File: src/rtl/sar_adc_ctrl.sv
// Host-side sequencer for an 8-bit SAR ADC macro: periodic start pulses, eoc capture,
// optional 2^AVG_LOG2 averaging and a valid/ready result stream with sticky error flags.
module sar_adc_ctrl #(
    parameter int DIV_W    = 16,
    parameter int AVG_LOG2 = 2,
    parameter int TIMEOUT  = 16
) (
    input  logic             clk,
    input  logic             rst,
    input  logic             enable,
    input  logic [DIV_W-1:0] period,
    input  logic             clr_status,
    output logic             adc_start,
    input  logic             adc_eoc,
    input  logic [7:0]       adc_dout,
    output logic [7:0]       sample_data,
    output logic             sample_valid,
    input  logic             sample_ready,
    output logic             busy,
    output logic             overrun,
    output logic             timeout_err
);

    localparam int ACC_W  = 8 + AVG_LOG2;
    localparam int CNT_W  = AVG_LOG2 + 1;
    localparam int WAIT_W = $clog2(TIMEOUT + 1);

    localparam logic [CNT_W-1:0]  LAST_CNT  = CNT_W'((1 << AVG_LOG2) - 1);
    localparam logic [WAIT_W-1:0] WAIT_LAST = WAIT_W'(TIMEOUT - 1);

    localparam logic [1:0] ST_IDLE  = 2'd0;
    localparam logic [1:0] ST_START = 2'd1;
    localparam logic [1:0] ST_WAIT  = 2'd2;

    logic [DIV_W-1:0]  per_cnt;
    logic [DIV_W-1:0]  per_q;
    logic [DIV_W-1:0]  per_eff;
    logic              tick;

    logic [1:0]        state;
    logic [WAIT_W-1:0] wait_cnt;
    logic [ACC_W-1:0]  acc;
    logic [ACC_W-1:0]  acc_sum;
    logic [CNT_W-1:0]  conv_cnt;
    logic [7:0]        result;
    logic              eoc_hit;
    logic              timeout_hit;
    logic              block_done;
    logic              idle_clear;

    // The live period is only looked at while the count sits at 0, so a new
    // period value takes effect at the next wrap and is held for the whole run.
    assign per_eff = (per_cnt == '0) ? period : per_q;
    assign tick    = enable && (per_cnt == per_eff);

    always_ff @(posedge clk or posedge rst) begin
        if (rst) begin
            per_cnt <= '0;
            per_q   <= '0;
        end else if (!enable) begin
            per_cnt <= '0;
        end else begin
            if (per_cnt == '0) begin
                per_q <= period;
            end
            per_cnt <= tick ? '0 : per_cnt + DIV_W'(1);
        end
    end

    assign eoc_hit     = (state == ST_WAIT) && adc_eoc;
    assign timeout_hit = (state == ST_WAIT) && !adc_eoc && (wait_cnt == WAIT_LAST);
    assign acc_sum     = acc + ACC_W'(adc_dout);
    assign result      = acc_sum[ACC_W-1:AVG_LOG2];
    assign block_done  = eoc_hit && (conv_cnt == LAST_CNT);
    assign idle_clear  = (state == ST_IDLE) && !enable;

    // Ticks seen outside IDLE are simply dropped; conversions never queue up.
    always_ff @(posedge clk or posedge rst) begin
        if (rst) begin
            state    <= ST_IDLE;
            wait_cnt <= '0;
        end else begin
            case (state)
                ST_IDLE: begin
                    if (tick) begin
                        state <= ST_START;
                    end
                end
                ST_START: begin
                    wait_cnt <= '0;
                    state    <= ST_WAIT;
                end
                ST_WAIT: begin
                    wait_cnt <= wait_cnt + WAIT_W'(1);
                    if (eoc_hit || timeout_hit) begin
                        state <= ST_IDLE;
                    end
                end
                default: begin
                    state <= ST_IDLE;
                end
            endcase
        end
    end

    assign adc_start = (state == ST_START);
    assign busy      = (state != ST_IDLE);

    // A timeout discards the partial block so a later average never mixes stale data.
    always_ff @(posedge clk or posedge rst) begin
        if (rst) begin
            acc      <= '0;
            conv_cnt <= '0;
        end else if (timeout_hit || block_done || idle_clear) begin
            acc      <= '0;
            conv_cnt <= '0;
        end else if (eoc_hit) begin
            acc      <= acc_sum;
            conv_cnt <= conv_cnt + CNT_W'(1);
        end
    end

    // Stream handshake: a beat transfers on a clock edge where sample_valid and
    // sample_ready are both high. Data is held stable while valid and not accepted;
    // a fresh result arriving in the handshake cycle keeps valid high with new data.
    always_ff @(posedge clk or posedge rst) begin
        if (rst) begin
            sample_data  <= '0;
            sample_valid <= 1'b0;
        end else if (block_done) begin
            sample_data  <= result;
            sample_valid <= 1'b1;
        end else if (sample_valid && sample_ready) begin
            sample_valid <= 1'b0;
        end
    end

    // Sticky flags: a set event in the same cycle as clr_status wins.
    always_ff @(posedge clk or posedge rst) begin
        if (rst) begin
            overrun     <= 1'b0;
            timeout_err <= 1'b0;
        end else begin
            if (block_done && sample_valid && !sample_ready) begin
                overrun <= 1'b1;
            end else if (clr_status) begin
                overrun <= 1'b0;
            end
            if (timeout_hit) begin
                timeout_err <= 1'b1;
            end else if (clr_status) begin
                timeout_err <= 1'b0;
            end
        end
    end

endmodule

File: config.mk
export PLATFORM = asap7
export DESIGN_NAME = sar_adc_ctrl
export DESIGN_NICKNAME = d
export VERILOG_FILES = /design/src/rtl/sar_adc_ctrl.sv
export SDC_FILE = /design/constraint.sdc
export NUM_CORES = 1
export LEC_CHECK = 0
export BUFFER_PORTS_ARGS = -buffer_cell BUFx2_ASAP7_75t_R
export CORE_AREA = 1 1 13.7 13.9
export CORNER = BC
export CTS_CLUSTER_DIAMETER = 40
export DETAILED_ROUTE_END_ITERATION = 10
export DIE_AREA = 0 0 14.7 14.9
export PLACE_DENSITY = 0.64
export SLEW_MARGIN = 10
export SYNTH_ARGS = -nofsm -noshare
export SYNTH_HDL_FRONTEND = slang
export SYNTH_SLANG_ARGS = --single-unit
export TNS_END_PERCENT = 20
File: constraint.sdc
# times in ps, capacitances in fF
create_clock -name clk -period 295 [get_ports clk]
set_input_delay 59 -clock clk [delete_from_list [all_inputs] [get_ports clk]]
set_output_delay 59 -clock clk [all_outputs]
set_load 5 [all_outputs]
Word level (Yosys, flattened, before mapping)
Index checks and enable logic that the tools add are counted.
{ "totals": {"wordCells": 61, "in_bits": 30, "reg_bits": 63, "out_inout_bits": 13} }
{ "classes": {"n_mux": 16, "eq_ne": 7, "addsub": 4, "reduce_logical": 24} }
{ "ops": {"columns": ["operator", "n"], "rows": [
  ["$mux 16", 3],
  ["$mux 10", 2],
  ["$add 16x1->16 const B", 1],
  ["$eq 16x16->1", 1],
  ["$logic_not 16->1", 1],
  ["$reduce_bool 2->1", 6],
  ["$add 10x8->10", 1],
  ["$pmux 5 s2", 1],
  ["$logic_and 1x1->1", 9],
  ["$mux 3", 2],
  ["$pmux 2 s3", 1],
  ["$add 5x1->5 const B", 1],
  ["$eq 5x4->1 const B", 1],
  ["$mux 1", 5],
  ["$mux 2", 2],
  ["$add 3x1->3 const B", 1],
  ["$eq 3x2->1 const B", 1],
  ["$logic_not 1->1", 3],
  ["$logic_or 1x1->1", 3],
  ["$eq 2x1->1 const B", 1],
  ["$eq 2x2->1 const B", 1],
  ["$logic_not 2->1", 1],
  ["$ne 2x1->1 const B", 1],
  ["$ne 2x2->1 const B", 1],
  ["$reduce_and 2->1", 1]
]} }

Logic depth before layout (Yosys ltp)
Gate-level depths: netlist (run 1).
{ "depth": {"depth_word": 6, "mapped_depth": 11, "depth_no_buf": 11} }

Worst setup path before layout (run 1)
Ideal clock, no wire load.
{ "synth_timing": {"kind": "reg-to-reg", "startpoint": "reg per_cnt[1]", "endpoint": "reg per_cnt[15]", "path_stages_with_launch": 9, "n_path_buf": 0, "setup_time_ps": 14.5, "slack_ps": 6.9, "t_required_ps": 280.5, "t_arrival_ps": 273.5, "synth_period_minus_slack_ps": 288.1, "path_cell_list": "DFFASRHQNx1 OR5x1 OR4x1 OR3x1 OR3x1 OR2x2 OR3x1 XNOR2x2 AND2x4"} }
{ "synth_via": {"elab_chain_len": 6} }
{ "synth_lines": {"columns": ["element", "line", "text"], "rows": [
  ["start, declared", "35", "logic [DIV_W-1:0] per_cnt;"],
  ["start signal, assigned", "66", "per_cnt <= tick ? '0 : per_cnt + DIV_W'(1);"],
  ["$logic_not 16->1", "53", "assign per_eff = (per_cnt == '0) ? period : per_q;"],
  ["$mux 16", null, null],
  ["$eq 16x16->1", "54", "assign tick = enable && (per_cnt == per_eff);"],
  ["$logic_and 1x1->1", "54", null],
  ["$mux 16 (*)", "66", null],
  ["$mux 16 (*)", "60", "end else if (!enable) begin"]
]} }
Every way passes the cells marked *; elsewhere a longest branch is shown, timed or not.
A chain may end at the register's enable or synchronous reset.

Worst setup path after layout (run 1)
{ "layout_timing": {"startpoint": "reg per_cnt[13]", "endpoint": "reg per_cnt[10]"} }
{ "layout_via": {"elab_chain_len": 6} }
{ "layout_lines": {"columns": ["element", "line"], "rows": [
  ["$logic_not 16->1", "53"],
  ["$mux 16", null],
  ["$eq 16x16->1 (*)", "54"],
  ["$logic_and 1x1->1 (*)", "54"],
  ["$mux 16 (*)", "66"],
  ["$mux 16 (*)", "60"]
]} }
Marks and branches as above.

==> impl_summary.md, run 1 <==
GRT
The maximum number of pins on one net before global-route repair is 33. The first global-routing pass estimated 1.773 mm of wire. Global routing used 6.267% of the available tracks. The number of global-route vias before repair is 3822. Global routing finished with a remaining overflow of 0.

Finish
Relative to the synthesized area, the layout overhead comes to 20.63%. The ratio of cells with drive above 1 in the final layout is 31.12%. The combined area of the multi-input logic cells is 27.67 sq um.

The filler cell count in the final layout is 789. Across the whole layout, storage elements account for 23.88 sq um. Once layout is complete, the utilization of the core stands at 41.57%. The number of diodes added for antenna fixing is 0. At the end of the flow, the number of nets in the layout was 557.

Clock network
The number of clock buffers added by TritonCTS is 9. Clock tree synthesis selected as its root buffer the cell BUFx4_ASAP7_75t_R. TritonCTS built the clock tree. In this run the deepest clock path goes through 2 buffers. For the worst-skew pair, the clock arrives at the later sink with an insertion delay of 46 ps. The clock net sink count is 63. The H-tree was split into 3 levels.

Clock-pin slew was measured on the worst setup and hold paths at 15 ps.

Worst setup path
STA classifies the critical path startpoint as a flop. The path depth of the worst reg2reg path is 8. The worst setup path is of the flop to flop kind. The data arrival time of the worst path is 331 ps. The end of the worst register-to-register path is per_cnt[10]. Of all nets on the critical path, the largest fanout is 17.

The worst register-to-register path has a setup slack of 6 ps. The worst register-to-register path begins at per_cnt[13]. The worst setup path is captured at a flop. The required time of the critical path is 336 ps.

Place
Input and output buffers added on the ports amount to 42. Detailed placement finished with a half-perimeter wire length of 809.4 microns. The congestion estimate from routability-driven global placement came to 0.5511.

Routing
The total via count after detailed routing is 3880. After the first detailed-routing iteration, the DRC count stood at 97. After detailed routing, the average wire length per cell comes to 1.709 microns. For this run, design rule violations remaining after detail routing come to 0. The first detailed-routing pass took 3 iterations.

The number of antenna-violating nets in the routed design is 0. The detail-routed via count per cell is 6.248. The total length of routed wires is 1.061 mm.

Floorplanning
The core box area is 160.4 sq um. The die is 14.70 microns wide. Pin placement for this block handled 43 I/O pins. The floorplan step defined a die boundary enclosing 219.0 sq um.

The initial core utilization is 34.46%. Row generation in the floorplan step produced 47 rows. Measured along the y axis, the die boundary spans 14.90 microns.

STA
The number of endpoints with negative hold slack in the final report is 0. The max-slew violation total from the final report is 0. The post-route clock skew is 3.364 ps. After layout, the minimum clock period comes to 289.5 ps. The number of setup violations in the final report is 0. Setup repair after global routing could not meet its margin everywhere.

Derived from the worst setup path, the maximum achievable clock frequency is 3454 MHz. Final hold analysis gives a worst-case slack of 18.14 ps. The period utilization is 98.13%. Summed over all failing endpoints, the final setup total negative slack is 0 ps. The transition time at the pin with the least slew margin is 105.6 ps.

In this run the tightest slew margin relative to its limit is 66.99%.

Worst hold path
Counting instances, the worst hold path has a depth of 2. The worst hold path belongs to the class input port to flop. The worst hold path terminates at overrun. The startpoint of the most critical hold path is clr_status.

Synthesis
In this run the cell area of the synthesized design comes to 55.26 sq um. The sequential element share of the synthesized area is 43.22%. Synthesis handed over a netlist of 394 instances. The post-synthesis area per instance is 0.1402 sq um. The post-synthesis cell type with the largest combined area is DFFASRHQNx1_ASAP7_75t_R.

The synthesized design devotes to its leading area cell type 43.22% of total area. After synthesis the netlist holds a flip-flop and latch count of 63. The distinct cell type count after synthesis is 35.

Yosys attributes the largest share of cell area to DFFASRHQNx1_ASAP7_75t_R (43%), AO21x1_ASAP7_75t_R (5.7%), AND3x1_ASAP7_75t_R (5.4%), INVx1_ASAP7_75t_R (4.8%), NAND2x1_ASAP7_75t_R (4.6%). The yosys synthesis warning count is 1.

Power and ir drop
For this design the ratio of total power to cell area is 10080 nW/um^2. VDD sags by at most 2.398 mV. The analysis attributes to cell leakage a power of 36.24 nW.

Job
The max-cap check violation count is 0.

Status
The run finished with clean final reports.
## cell type report
cell class / count / area share (%)
Timing Repair Buffer: 69 / 8.311
Clock buffer: 13 / 1.969
Multi-Input combinational cell: 257 / 41.51
Clock inverter: 1 / 0.1094
Inverter: 61 / 4.024
Tie cell: 63 / 4.134
Tap cell: 94 / 4.112
Sequential cell: 63 / 35.83
## sequential cells by signal, summed over array words and instances, names as in the netlist
| register | flops |
|---|---|
| timeout_err | 1 |
| state | 2 |
| sample_data | 8 |
| per_cnt | 16 |
| acc | 10 |
| conv_cnt | 3 |
| overrun | 1 |
| sample_valid | 1 |
| wait_cnt | 5 |
| per_q | 16 |
## Yosys cell counts, drive strengths merged
master,number
AO32,7
AO21,36
OA21,12
AO221,3
OAI21,16
AND3,37
AOI21,12
TIEHI,1
NAND2,30
OA31,1
MAJ,6
OA211,1
OR5,2
AND2,22
OR3,16
AND4,6
AO33,2
FA,3
NOR3,1
BUF,12
OR4,5
DFFASRHQN,63
OR2,5
OAI22,3
INV,61
NOR2,6
XNOR2,15
XOR2,10
## how the worst max path moves through the flow
stage | startpoint | endpoint
2_1_floorplan | per_cnt[1] | per_cnt[15]
3_3_place_gp | adc_dout[0] | acc[7]
3_5_place_dp | per_cnt[12] | per_cnt[12]
4_1_cts | per_cnt[13] | per_cnt[11]
5_1_grt | per_cnt[13] | per_cnt[10]
6_report | per_cnt[13] | per_cnt[10]
## cell families after synthesis
| group | synth area share, % |
|---|---|
| other cells | 0.07916 |
| fa+ha+maj | 2.533 |
| flops | 43.22 |
| buf+inv | 6.728 |
| xor+xnor | 7.256 |
| compound gates | 18.02 |
| simple gates | 22.16 |
## worst max-delay path: stages (launching register included)
cell,delay [ps]
DFFASRHQNx1_ASAP7_75t_R,44
AND4x1_ASAP7_75t_R,20
AND2x2_ASAP7_75t_R,32
AO21x1_ASAP7_75t_R,27
AO33x2_ASAP7_75t_R,31
OR5x1_ASAP7_75t_R,32
OR4x1_ASAP7_75t_R,28
OA31x2_ASAP7_75t_R,37
AND2x4_ASAP7_75t_R,25
## timing repair
action | in CTS | in global routing
hold buffers | 0 | 0
setup endpoints to repair | 0 | 9
setup buffers | 0 | 0
gates resized for setup | 0 | 1
## through the flow
stage	power [mW]	cell area (sq um)	setup WS [ps]	cells
2_1_floorplan	0.4331	57.97	6.926	456
3_3_place_gp	0.4650	65.22	10.60	607
3_5_place_dp	0.4667	65.22	8.257	607
4_1_cts	0.6766	66.60	5.062	621
5_1_grt	0.6968	66.66	-3.736	621
6_report	0.6718	66.66	5.509	621
## placed cells by master (no fill, tap or decap)
cell type	instances
BUFx6f_ASAP7_75t_R	2
BUFx4_ASAP7_75t_R	9
NAND2x1_ASAP7_75t_R	28
AND4x1_ASAP7_75t_R	5
OAI22x1_ASAP7_75t_R	3
AND2x2_ASAP7_75t_R	14
AND4x2_ASAP7_75t_R	1
OR3x1_ASAP7_75t_R	16
XOR2x2_ASAP7_75t_R	10
FAx1_ASAP7_75t_R	3
AND2x4_ASAP7_75t_R	8
MAJx2_ASAP7_75t_R	6
AO33x2_ASAP7_75t_R	2
OA211x2_ASAP7_75t_R	1
BUFx3_ASAP7_75t_R	25
AND3x1_ASAP7_75t_R	34
BUFx8_ASAP7_75t_R	1
NOR2x1_ASAP7_75t_R	6
OA31x2_ASAP7_75t_R	1
INVx3_ASAP7_75t_R	1
NOR3x1_ASAP7_75t_R	1
TIEHIx1_ASAP7_75t_R	63
OR2x2_ASAP7_75t_R	5
OR4x1_ASAP7_75t_R	5
OR5x1_ASAP7_75t_R	2
AND3x2_ASAP7_75t_R	3
XNOR2x2_ASAP7_75t_R	15
AO221x1_ASAP7_75t_R	3
AO21x1_ASAP7_75t_R	36
NAND2x2_ASAP7_75t_R	2
BUFx2_ASAP7_75t_R	45
AOI21x1_ASAP7_75t_R	12
AO32x1_ASAP7_75t_R	7
OAI21x1_ASAP7_75t_R	16
INVx2_ASAP7_75t_R	1
DFFASRHQNx1_ASAP7_75t_R	63
OA21x2_ASAP7_75t_R	12
INVx1_ASAP7_75t_R	60
## per-layer routing
metal | wire, microns | share of wire, % | up-vias | GRT usage [%]
M1 | - | - | 1512 | -
M2 | 420 | 40 | 2180 | 13.82
M3 | 533 | 50 | 160 | 12.58
M4 | 79 | 7.4 | 28 | 2.315
M5 | 27 | 2.5 | 0 | 1.897
M6 | 0 | 0 | 0 | 0
M7 | 0 | 0 | - | 0
## power by group
| part | internal, mW | switching, mW | leakage (nW) | total (mW) |
|---|---|---|---|---|
| clock | 0.102 | 0.107 | 1.02 | 0.210 |
| sequential | 0.253 | 0.0163 | 6.86 | 0.270 |
| combinational | 0.0953 | 0.0972 | 28.4 | 0.193 |
Power figures use the tool's default switching activity.
==> inputs of run 2 (changes only) <==
--- a/config.mk
+++ b/config.mk
@@ -5,10 +5,9 @@
 export SDC_FILE = /design/constraint.sdc
 export NUM_CORES = 1
 export LEC_CHECK = 0
-export BUFFER_PORTS_ARGS = -buffer_cell BUFx2_ASAP7_75t_R
+export BUFFER_PORTS_ARGS = -buffer_cell BUFx3_ASAP7_75t_R
 export CORE_AREA = 1 1 13.7 13.9
 export CORNER = BC
-export CTS_CLUSTER_DIAMETER = 40
 export DETAILED_ROUTE_END_ITERATION = 10
 export DIE_AREA = 0 0 14.7 14.9
 export PLACE_DENSITY = 0.64
==> run 2 against run 1 <==
  * Via count is 0.28% higher
  * Die area unchanged
  * Flip-flop and latch count did not move
  * Critical path type unchanged
  * Clock-buffer cell count unchanged
  * Core utilization rose by 0.70 points
  * Maximum frequency grew 2.1%
  * Largest cell class unchanged
  * Final cell count up 0.32%
==> impl_summary.md, run 2 (synthesis results as in run 1) <==
Routing
The number of search-and-repair iterations in the first detailed-routing pass is 4 (+1). The detail-routed net length per standard cell is 1.729 microns (+1.2%). The detail-routed via count per cell is 6.246 (about the same). The final routed DRC violation total is 0 (unchanged). The number of design-rule violations left by the first detailed-router iteration came to 79 (-19%). The total via count after detailed routing is 3891 (+0.28%). The number of antenna-violating nets in the routed design came to 0 (unchanged).

The total length of routed wires is 1.077 mm (+1.5%).

STA
The aggregate negative setup slack is 0 ps (unchanged). Setup repair after global routing left no endpoint under its margin. The normalized max-slew margin is 57.58% (-9.4 points).

The least setup slack across all paths after layout is 11.47 ps (+5.965 ps). The number of setup violations in the final report came to 0 (unchanged). The maximum achievable frequency is 3527 MHz (+2.1%). The number of endpoints with negative hold slack in the final report came to 0 (unchanged). The post-route clock skew came to 3.098 ps (-0.2660 ps). The max-slew violation total from the final report is 0 (unchanged).

The transition time at the pin with the least slew margin is 135.8 ps (+30.14 ps). The time the final worst path needs with I/O delays and setup came to 283.5 ps (-5.965 ps). The period utilization is 96.11% (-2.0 points).

Worst setup path
Traced cell by cell, the critical path runs through BUFx3 > OR5x1 > OR4x1 > OR3x1 > OR3x1 > OR2x2 > OR3x1 > XNOR2x2 > AND2x4. The data arrival time of the worst path is 315 ps (-15 ps). The cell family contributing the most delay on the critical path is simple AND/OR/NAND/NOR gates. The maximum fanout count along the critical path came to 5 (-12). The required time of the critical path is 327 ps (-9 ps). The highest-delay cell along the critical path is DFFASRHQNx1_ASAP7_75t_R. The peak per-stage delay on the critical path is 44 ps (about the same). The critical path class is flop to flop. By instance count, the cell type seen most on the critical path is OR3x1_ASAP7_75t_R. The critical path starts at per_cnt[2]. The number of buffers and inverters on the critical path came to 1 (+1).

The type of destination of the critical path is a flop. The sort of element at the start of the critical path is a flop. In this run the critical register-to-register path is launched from per_cnt[2].

Power and ir drop
The peak supply drop is 3.404 mV (+42%). The clock power share is 35.0% (+3.8 points). The switching power of the nets was 0.2311 mW (+4.6%). The leakage power summed over all cells is 37.75 nW (+4.2%). The power density normalized to cell area is 10570 nW/um^2 (+4.8%). The cell-internal power is 0.4850 mW (+7.6%). The switching fraction of total power is 32.27% (-0.61 points). The relative contribution of sequential cells to total power was 37.6% (-2.5 points).

The part of the power in combinational logic is 27.4% (-1.3 points).

Clock network
The clock net sink count was 63 (unchanged). The clock latency on the worst-skew pair is 46 ps (about the same). TritonCTS built the clock tree.

The root buffer cell is BUFx4_ASAP7_75t_R. The number of clock buffers inserted by TritonCTS is 9 (unchanged). The number of buffers inserted by post-CTS setup repair was 0 (unchanged).

The hold buffer count at cts came to 0 (unchanged). The maximum clock path buffer count came to 2 (unchanged). The number of levels the H-tree was split into is 3 (unchanged). The number of resized instances in the post-cts repair step is 0 (unchanged). The clock-pin transition on the worst setup and hold timing paths is 16 ps (about the same).

GRT
The number of global-route vias before repair is 3692 (-3.4%). The total global routing overflow is 0 (unchanged). The maximum number of pins on one net before global-route repair is 40 (+21%).

The first-pass GRT wire length came to 1.744 mm (-1.6%). The all-layer global routing usage was 6.154% (-0.11 points).

Finish
The number of standard cells in the final layout excluding fillers is 623 (+0.32%). The number of diodes added for antenna fixing is 0 (unchanged). The leading cell type in the layout, fill and taps excluded is BUFx3_ASAP7_75t_R. The filler cell count in the final layout is 787 (-0.25%). The post-route cell area is 67.78 sq um (+1.7%).

The library cells used most frequently in the layout, excluding fill and tap cells, are BUFx3_ASAP7_75t_R (68), DFFASRHQNx1_ASAP7_75t_R (63), TIEHIx1_ASAP7_75t_R (63). In the final layout, the registers with the most flip-flops are per_cnt: 16 flops, per_q: 16 flops, acc: 10 flops. The area growth from synthesis to layout is 22.67%. The number of nets in the layout is 558 (+0.18%). The ratio of cells with drive above 1 in the final layout was 31.38% (+0.26 points).

Place
The cell area after placement is 65.77 sq um (+0.85%). The count of input and output buffers came to 42 (unchanged). The number of instances in the placed design is 607 (unchanged).

The pre-CTS worst setup slack is 11.01 ps (+2.754 ps). The final HPWL from detailed placement is 803.7 microns (-0.70%). The placer congestion estimate came to 0.5422 (-1.6%).

Worst hold path
The class of the most critical hold timing path is input port to flop. The startpoint of the most critical hold path is clr_status.

Floorplanning
The number of top-level pins is 43 (unchanged). The row count was 47 (unchanged). The overall die area was 219.0 sq um (unchanged). The initial core utilization is 34.46% (unchanged). The width of the die is 14.70 microns (unchanged).

The die height is 14.90 microns (unchanged). The core box area is 160.4 sq um (unchanged).

Status
The run finished with clean final reports.

Job
The max-cap check violation count came to 0 (unchanged).
run 2: cell count changes in the layout (fill, tap and decap cells not counted), sizes merged:
cell / change
OA31: +1
INV: +1
run 2: metrics by stage:
| step | hold WS, ps | total power [mW] | util [%] |
|---|---|---|---|
| final | 16.31 | 0.7162 | 42.27 |
| after detailed placement | 38.15 | 0.4697 | 41.02 |
| after CTS | 14.77 | 0.7192 | 42.10 |
| after global routing | 12.47 | 0.7399 | 42.27 |
| after floorplan | 36.87 | 0.4331 | - |
| after global placement | 37.72 | 0.4677 | 41.02 |
run 2: routing by layer:
metal	vias to the layer above	wire length, microns	global-route usage [%]
M2	2175	422	13.71
M7	-	0	0
M1	1518	-	-
M5	0	20	1.321
M6	0	0	0
M3	172	553	12.47
M4	26	79	2.499
run 2: layout make-up:
class                           instances  area, sq um  share of cell area [%]
Multi-Input combinational cell        258        27.89                   41.15
Sequential cell                        63        23.88                   35.23
Timing Repair Buffer                   69        6.094                   8.991
Tie cell                               63        2.756                   4.065
Tap cell                               94        2.741                   4.044
Inverter                               61        2.683                   3.958
Clock buffer                           13        1.575                   2.323
Clock inverter                          2       0.1604                  0.2366
run 2: final timing paths:
check | slack (ps) | depth (start not counted) | endpoint
hold / removal | 16 | 2 | overrun
setup reg to reg | 11 | 9 | per_cnt[15]
min in group asynchronous | 39 | 2 | timeout_err
hold reg to reg | 38 | 1 | overrun
max in group asynchronous | 194 | 3 | wait_cnt[1]
setup / recovery | 11 | 9 | per_cnt[15]
run 2: power groups by stage:
stage          clock network (mW)  logic [mW]  registers [mW]
3_3_place_gp                    0       0.193           0.275
3_5_place_dp                    0       0.194           0.275
4_1_cts                     0.255       0.195           0.270
5_1_grt                     0.264       0.205           0.271
2_1_floorplan                   0       0.158           0.275
6_report                    0.251       0.196           0.269
==> inputs of run 3 (changes only) <==
--- a/config.mk
+++ b/config.mk
@@ -8,6 +8,7 @@
 export BUFFER_PORTS_ARGS = -buffer_cell BUFx3_ASAP7_75t_R
 export CORE_AREA = 1 1 13.7 13.9
 export CORNER = BC
+export CTS_BUF_LIST = BUFx8_ASAP7_75t_R
 export DETAILED_ROUTE_END_ITERATION = 10
 export DIE_AREA = 0 0 14.7 14.9
 export PLACE_DENSITY = 0.64
==> run 3 against run 2 <==
  * Combinational power hardly changed
  * Core utilization is 0.28 points higher
  * Register-to-register slack hardly changed
  * Flip-flop and latch count stayed put
  * Clock power is 18% higher
  * Worst hold slack better by 7.3 ps
  * Clock skew is 0.57 ps lower
  * Sequential share of layout area is 0.23 points lower
  * Power is 6.5% higher
  * Global-route usage hardly changed
  * Final cell count stayed put
  * Clock-buffer cell count is 2 lower
==> impl_summary.md, run 3 (synthesis results as in run 1) <==
Clock network
The clock net sink count is 63 (unchanged). The maximum clock path buffer count is 2 (unchanged). The number of buffers inserted by post-CTS setup repair is 0 (unchanged). The clock-pin transition on the worst setup and hold timing paths came to 11 ps (-5 ps).

The number of levels the H-tree was split into was 3 (unchanged). The clock latency on the worst-skew pair is 40 ps (-6 ps). The number of clock buffers inserted by TritonCTS is 9 (unchanged). The root buffer cell chosen for the clock tree is BUFx8_ASAP7_75t_R. TritonCTS built the clock tree.

Floorplanning
The core box area was 160.4 sq um (unchanged). The initial core utilization was 34.46% (unchanged). The width of the die was 14.70 microns (unchanged).

The row count came to 47 (unchanged). The die height came to 14.90 microns (unchanged). The overall die area is 219.0 sq um (unchanged). The number of top-level pins is 43 (unchanged).

STA
The max-slew violation total from the final report was 0 (unchanged). The number of endpoints with negative hold slack in the final report is 0 (unchanged). The normalized max-slew margin came to 56.64% (-0.93 points). The number of setup violations in the final report is 0 (unchanged). The post-route clock skew is 2.524 ps (-0.5735 ps). The period utilization is 96.35% (+0.24 points).

The transition time at the pin with the least slew margin is 138.7 ps (+2.987 ps). The aggregate negative setup slack is 0 ps (unchanged). The maximum achievable frequency is 3518 MHz (-0.25%).

The time the final worst path needs with I/O delays and setup was 284.2 ps (+0.7176 ps). Setup repair after global routing left no endpoint under its margin.

Worst hold path
In this run the most critical hold path is launched from clr_status. The class of the most critical hold timing path is input port to flop. The worst hold path terminates at overrun.

The instance count along the most critical hold path is 2 (unchanged).

Worst setup path
In this run the critical register-to-register path is captured at per_cnt[15]. The critical path class is flop to flop. STA classifies the critical path endpoint as a flop. The worst reg-to-reg setup slack is 11 ps (about the same).

The path depth of the worst reg2reg path was 9 (unchanged). The maximum fanout count along the critical path is 15 (+10). By instance count, the cell type seen most on the critical path is AND2x2_ASAP7_75t_R.

Traced cell by cell, the critical path runs through AND4x1 > AND2x2 > BUFx3 > AND2x2 > AO21x1 > XNOR2x2 > OR4x1 > OA31x2 > AND2x4. In this run the worst setup path begins at per_cnt[7]. The highest-delay cell along the critical path is DFFASRHQNx1_ASAP7_75t_R.

The peak per-stage delay on the critical path is 44 ps (about the same). The required time of the critical path was 330 ps (+3 ps). The startpoint of the lowest-slack register-to-register path is per_cnt[7]. The sort of element at the start of the critical path is a flop. The data arrival time of the worst path is 319 ps (+4 ps).

Finish
The largest registers in the layout are per_cnt: 16 flops, per_q: 16 flops, acc: 10 flops. The number of nets in the layout came to 558 (unchanged). The number of diodes added for antenna fixing is 0 (unchanged). The number of standard cells in the final layout excluding fillers came to 623 (unchanged). The leading cell type in the layout, fill and taps excluded is BUFx3_ASAP7_75t_R.

The ratio of cells with drive above 1 in the final layout is 31.19% (-0.19 points). The top cell types in the final layout, fill and taps aside, are BUFx3_ASAP7_75t_R (68), DFFASRHQNx1_ASAP7_75t_R (63), TIEHIx1_ASAP7_75t_R (63). From synthesis to final layout, the design area changed by 23.48%. The final core utilization is 42.55% (+0.28 points).

GRT
The total global routing overflow was 0 (unchanged). The all-layer global routing usage is 6.170% (+0.016 points). The number of global-route vias before repair is 3708 (+0.43%).

The first-pass GRT wire length is 1.748 mm (+0.23%). The maximum number of pins on one net before global-route repair is 40 (unchanged).

Routing
The final routed DRC violation total is 0 (unchanged). The total length of routed wires is 1.085 mm (+0.74%). The number of antenna-violating nets in the routed design is 0 (unchanged). The total via count after detailed routing was 3939 (+1.2%).

The detail-routed net length per standard cell is 1.742 microns (+0.74%). The number of search-and-repair iterations in the first detailed-routing pass is 4 (unchanged). The detail-routed via count per cell came to 6.323 (+1.2%).

The number of design-rule violations left by the first detailed-router iteration is 77 (-2.5%).

Job
The max-cap check violation count came to 0 (unchanged).

Place
The count of input and output buffers is 42 (unchanged). The final HPWL from detailed placement is 803.7 microns (unchanged). The number of instances in the placed design was 607 (unchanged). The placer congestion estimate is 0.5422 (unchanged).

Status
The flow ran to the end, and the final reports show no timing, DRC or antenna violations.

Power and ir drop
The leakage power summed over all cells was 38.21 nW (+1.2%). The peak supply drop is 3.758 mV (+10%). The power density normalized to cell area is 11180 nW/um^2 (+5.8%).
run 3: layer usage:
layer	track usage, %	up-vias	routed length [microns]
M7	0	-	0
M6	0	0	0
M5	1.432	0	23
M4	2.444	29	70
M3	12.44	161	559
M2	13.78	2231	431
M1	-	1518	-
run 3: per-stage QoR:
step	worst slack [ps]	instance area, sq um	hold WS, ps	power (mW)
after floorplan	6.926	57.97	36.87	0.4331
after global placement	13.27	65.77	37.72	0.4677
after detailed placement	11.01	65.77	38.15	0.4697
after CTS	10.25	67.96	22.28	0.7665
after global routing	3.966	68.23	20.81	0.7878
final	10.76	68.23	23.60	0.7627
run 3: final cells by class:
type / count / area, sq um
inverters: 61 / 2.683
clock buffers: 11 / 1.925
flip-flops and latches: 63 / 23.88
clock inverters: 4 / 0.2624
repair buffers: 69 / 6.094
fillers: 790 / 92.12
multi-input cells: 258 / 27.89
tie cells: 63 / 2.756
well taps: 94 / 2.741
run 3: critical path: cells and delay by family, from the launching register on:
family	cells	cell delay, ps
AND/OR/NAND/NOR	5	131
XOR/XNOR	1	25
AO/OA/AOI/OAI	2	50
flip-flops	1	44
buffers and inverters	1	22
run 3: repair_timing:
item                       in CTS  in global routing
resized for setup               0                  1
setup endpoints to repair       0                  3
hold buffers                    0                  0
run 3: worst max-delay path by stage:
stage | to | cells past startpoint | slack (ps)
after floorplan | per_cnt[15] | 8 | 7
after global routing | per_cnt[8] | 9 | 4
final | per_cnt[15] | 9 | 11
after CTS | per_cnt[14] | 9 | 10
after detailed placement | per_cnt[11] | 9 | 11
after global placement | acc[7] | 11 | 13
run 3: power by group:
group	total [mW]	leakage, nW	switching [mW]	internal, mW
clock	0.296	1.84	0.123	0.173
combinational	0.196	29.5	0.0980	0.0984
sequential	0.271	6.86	0.0164	0.254
total	0.763	38.2	0.237	0.526
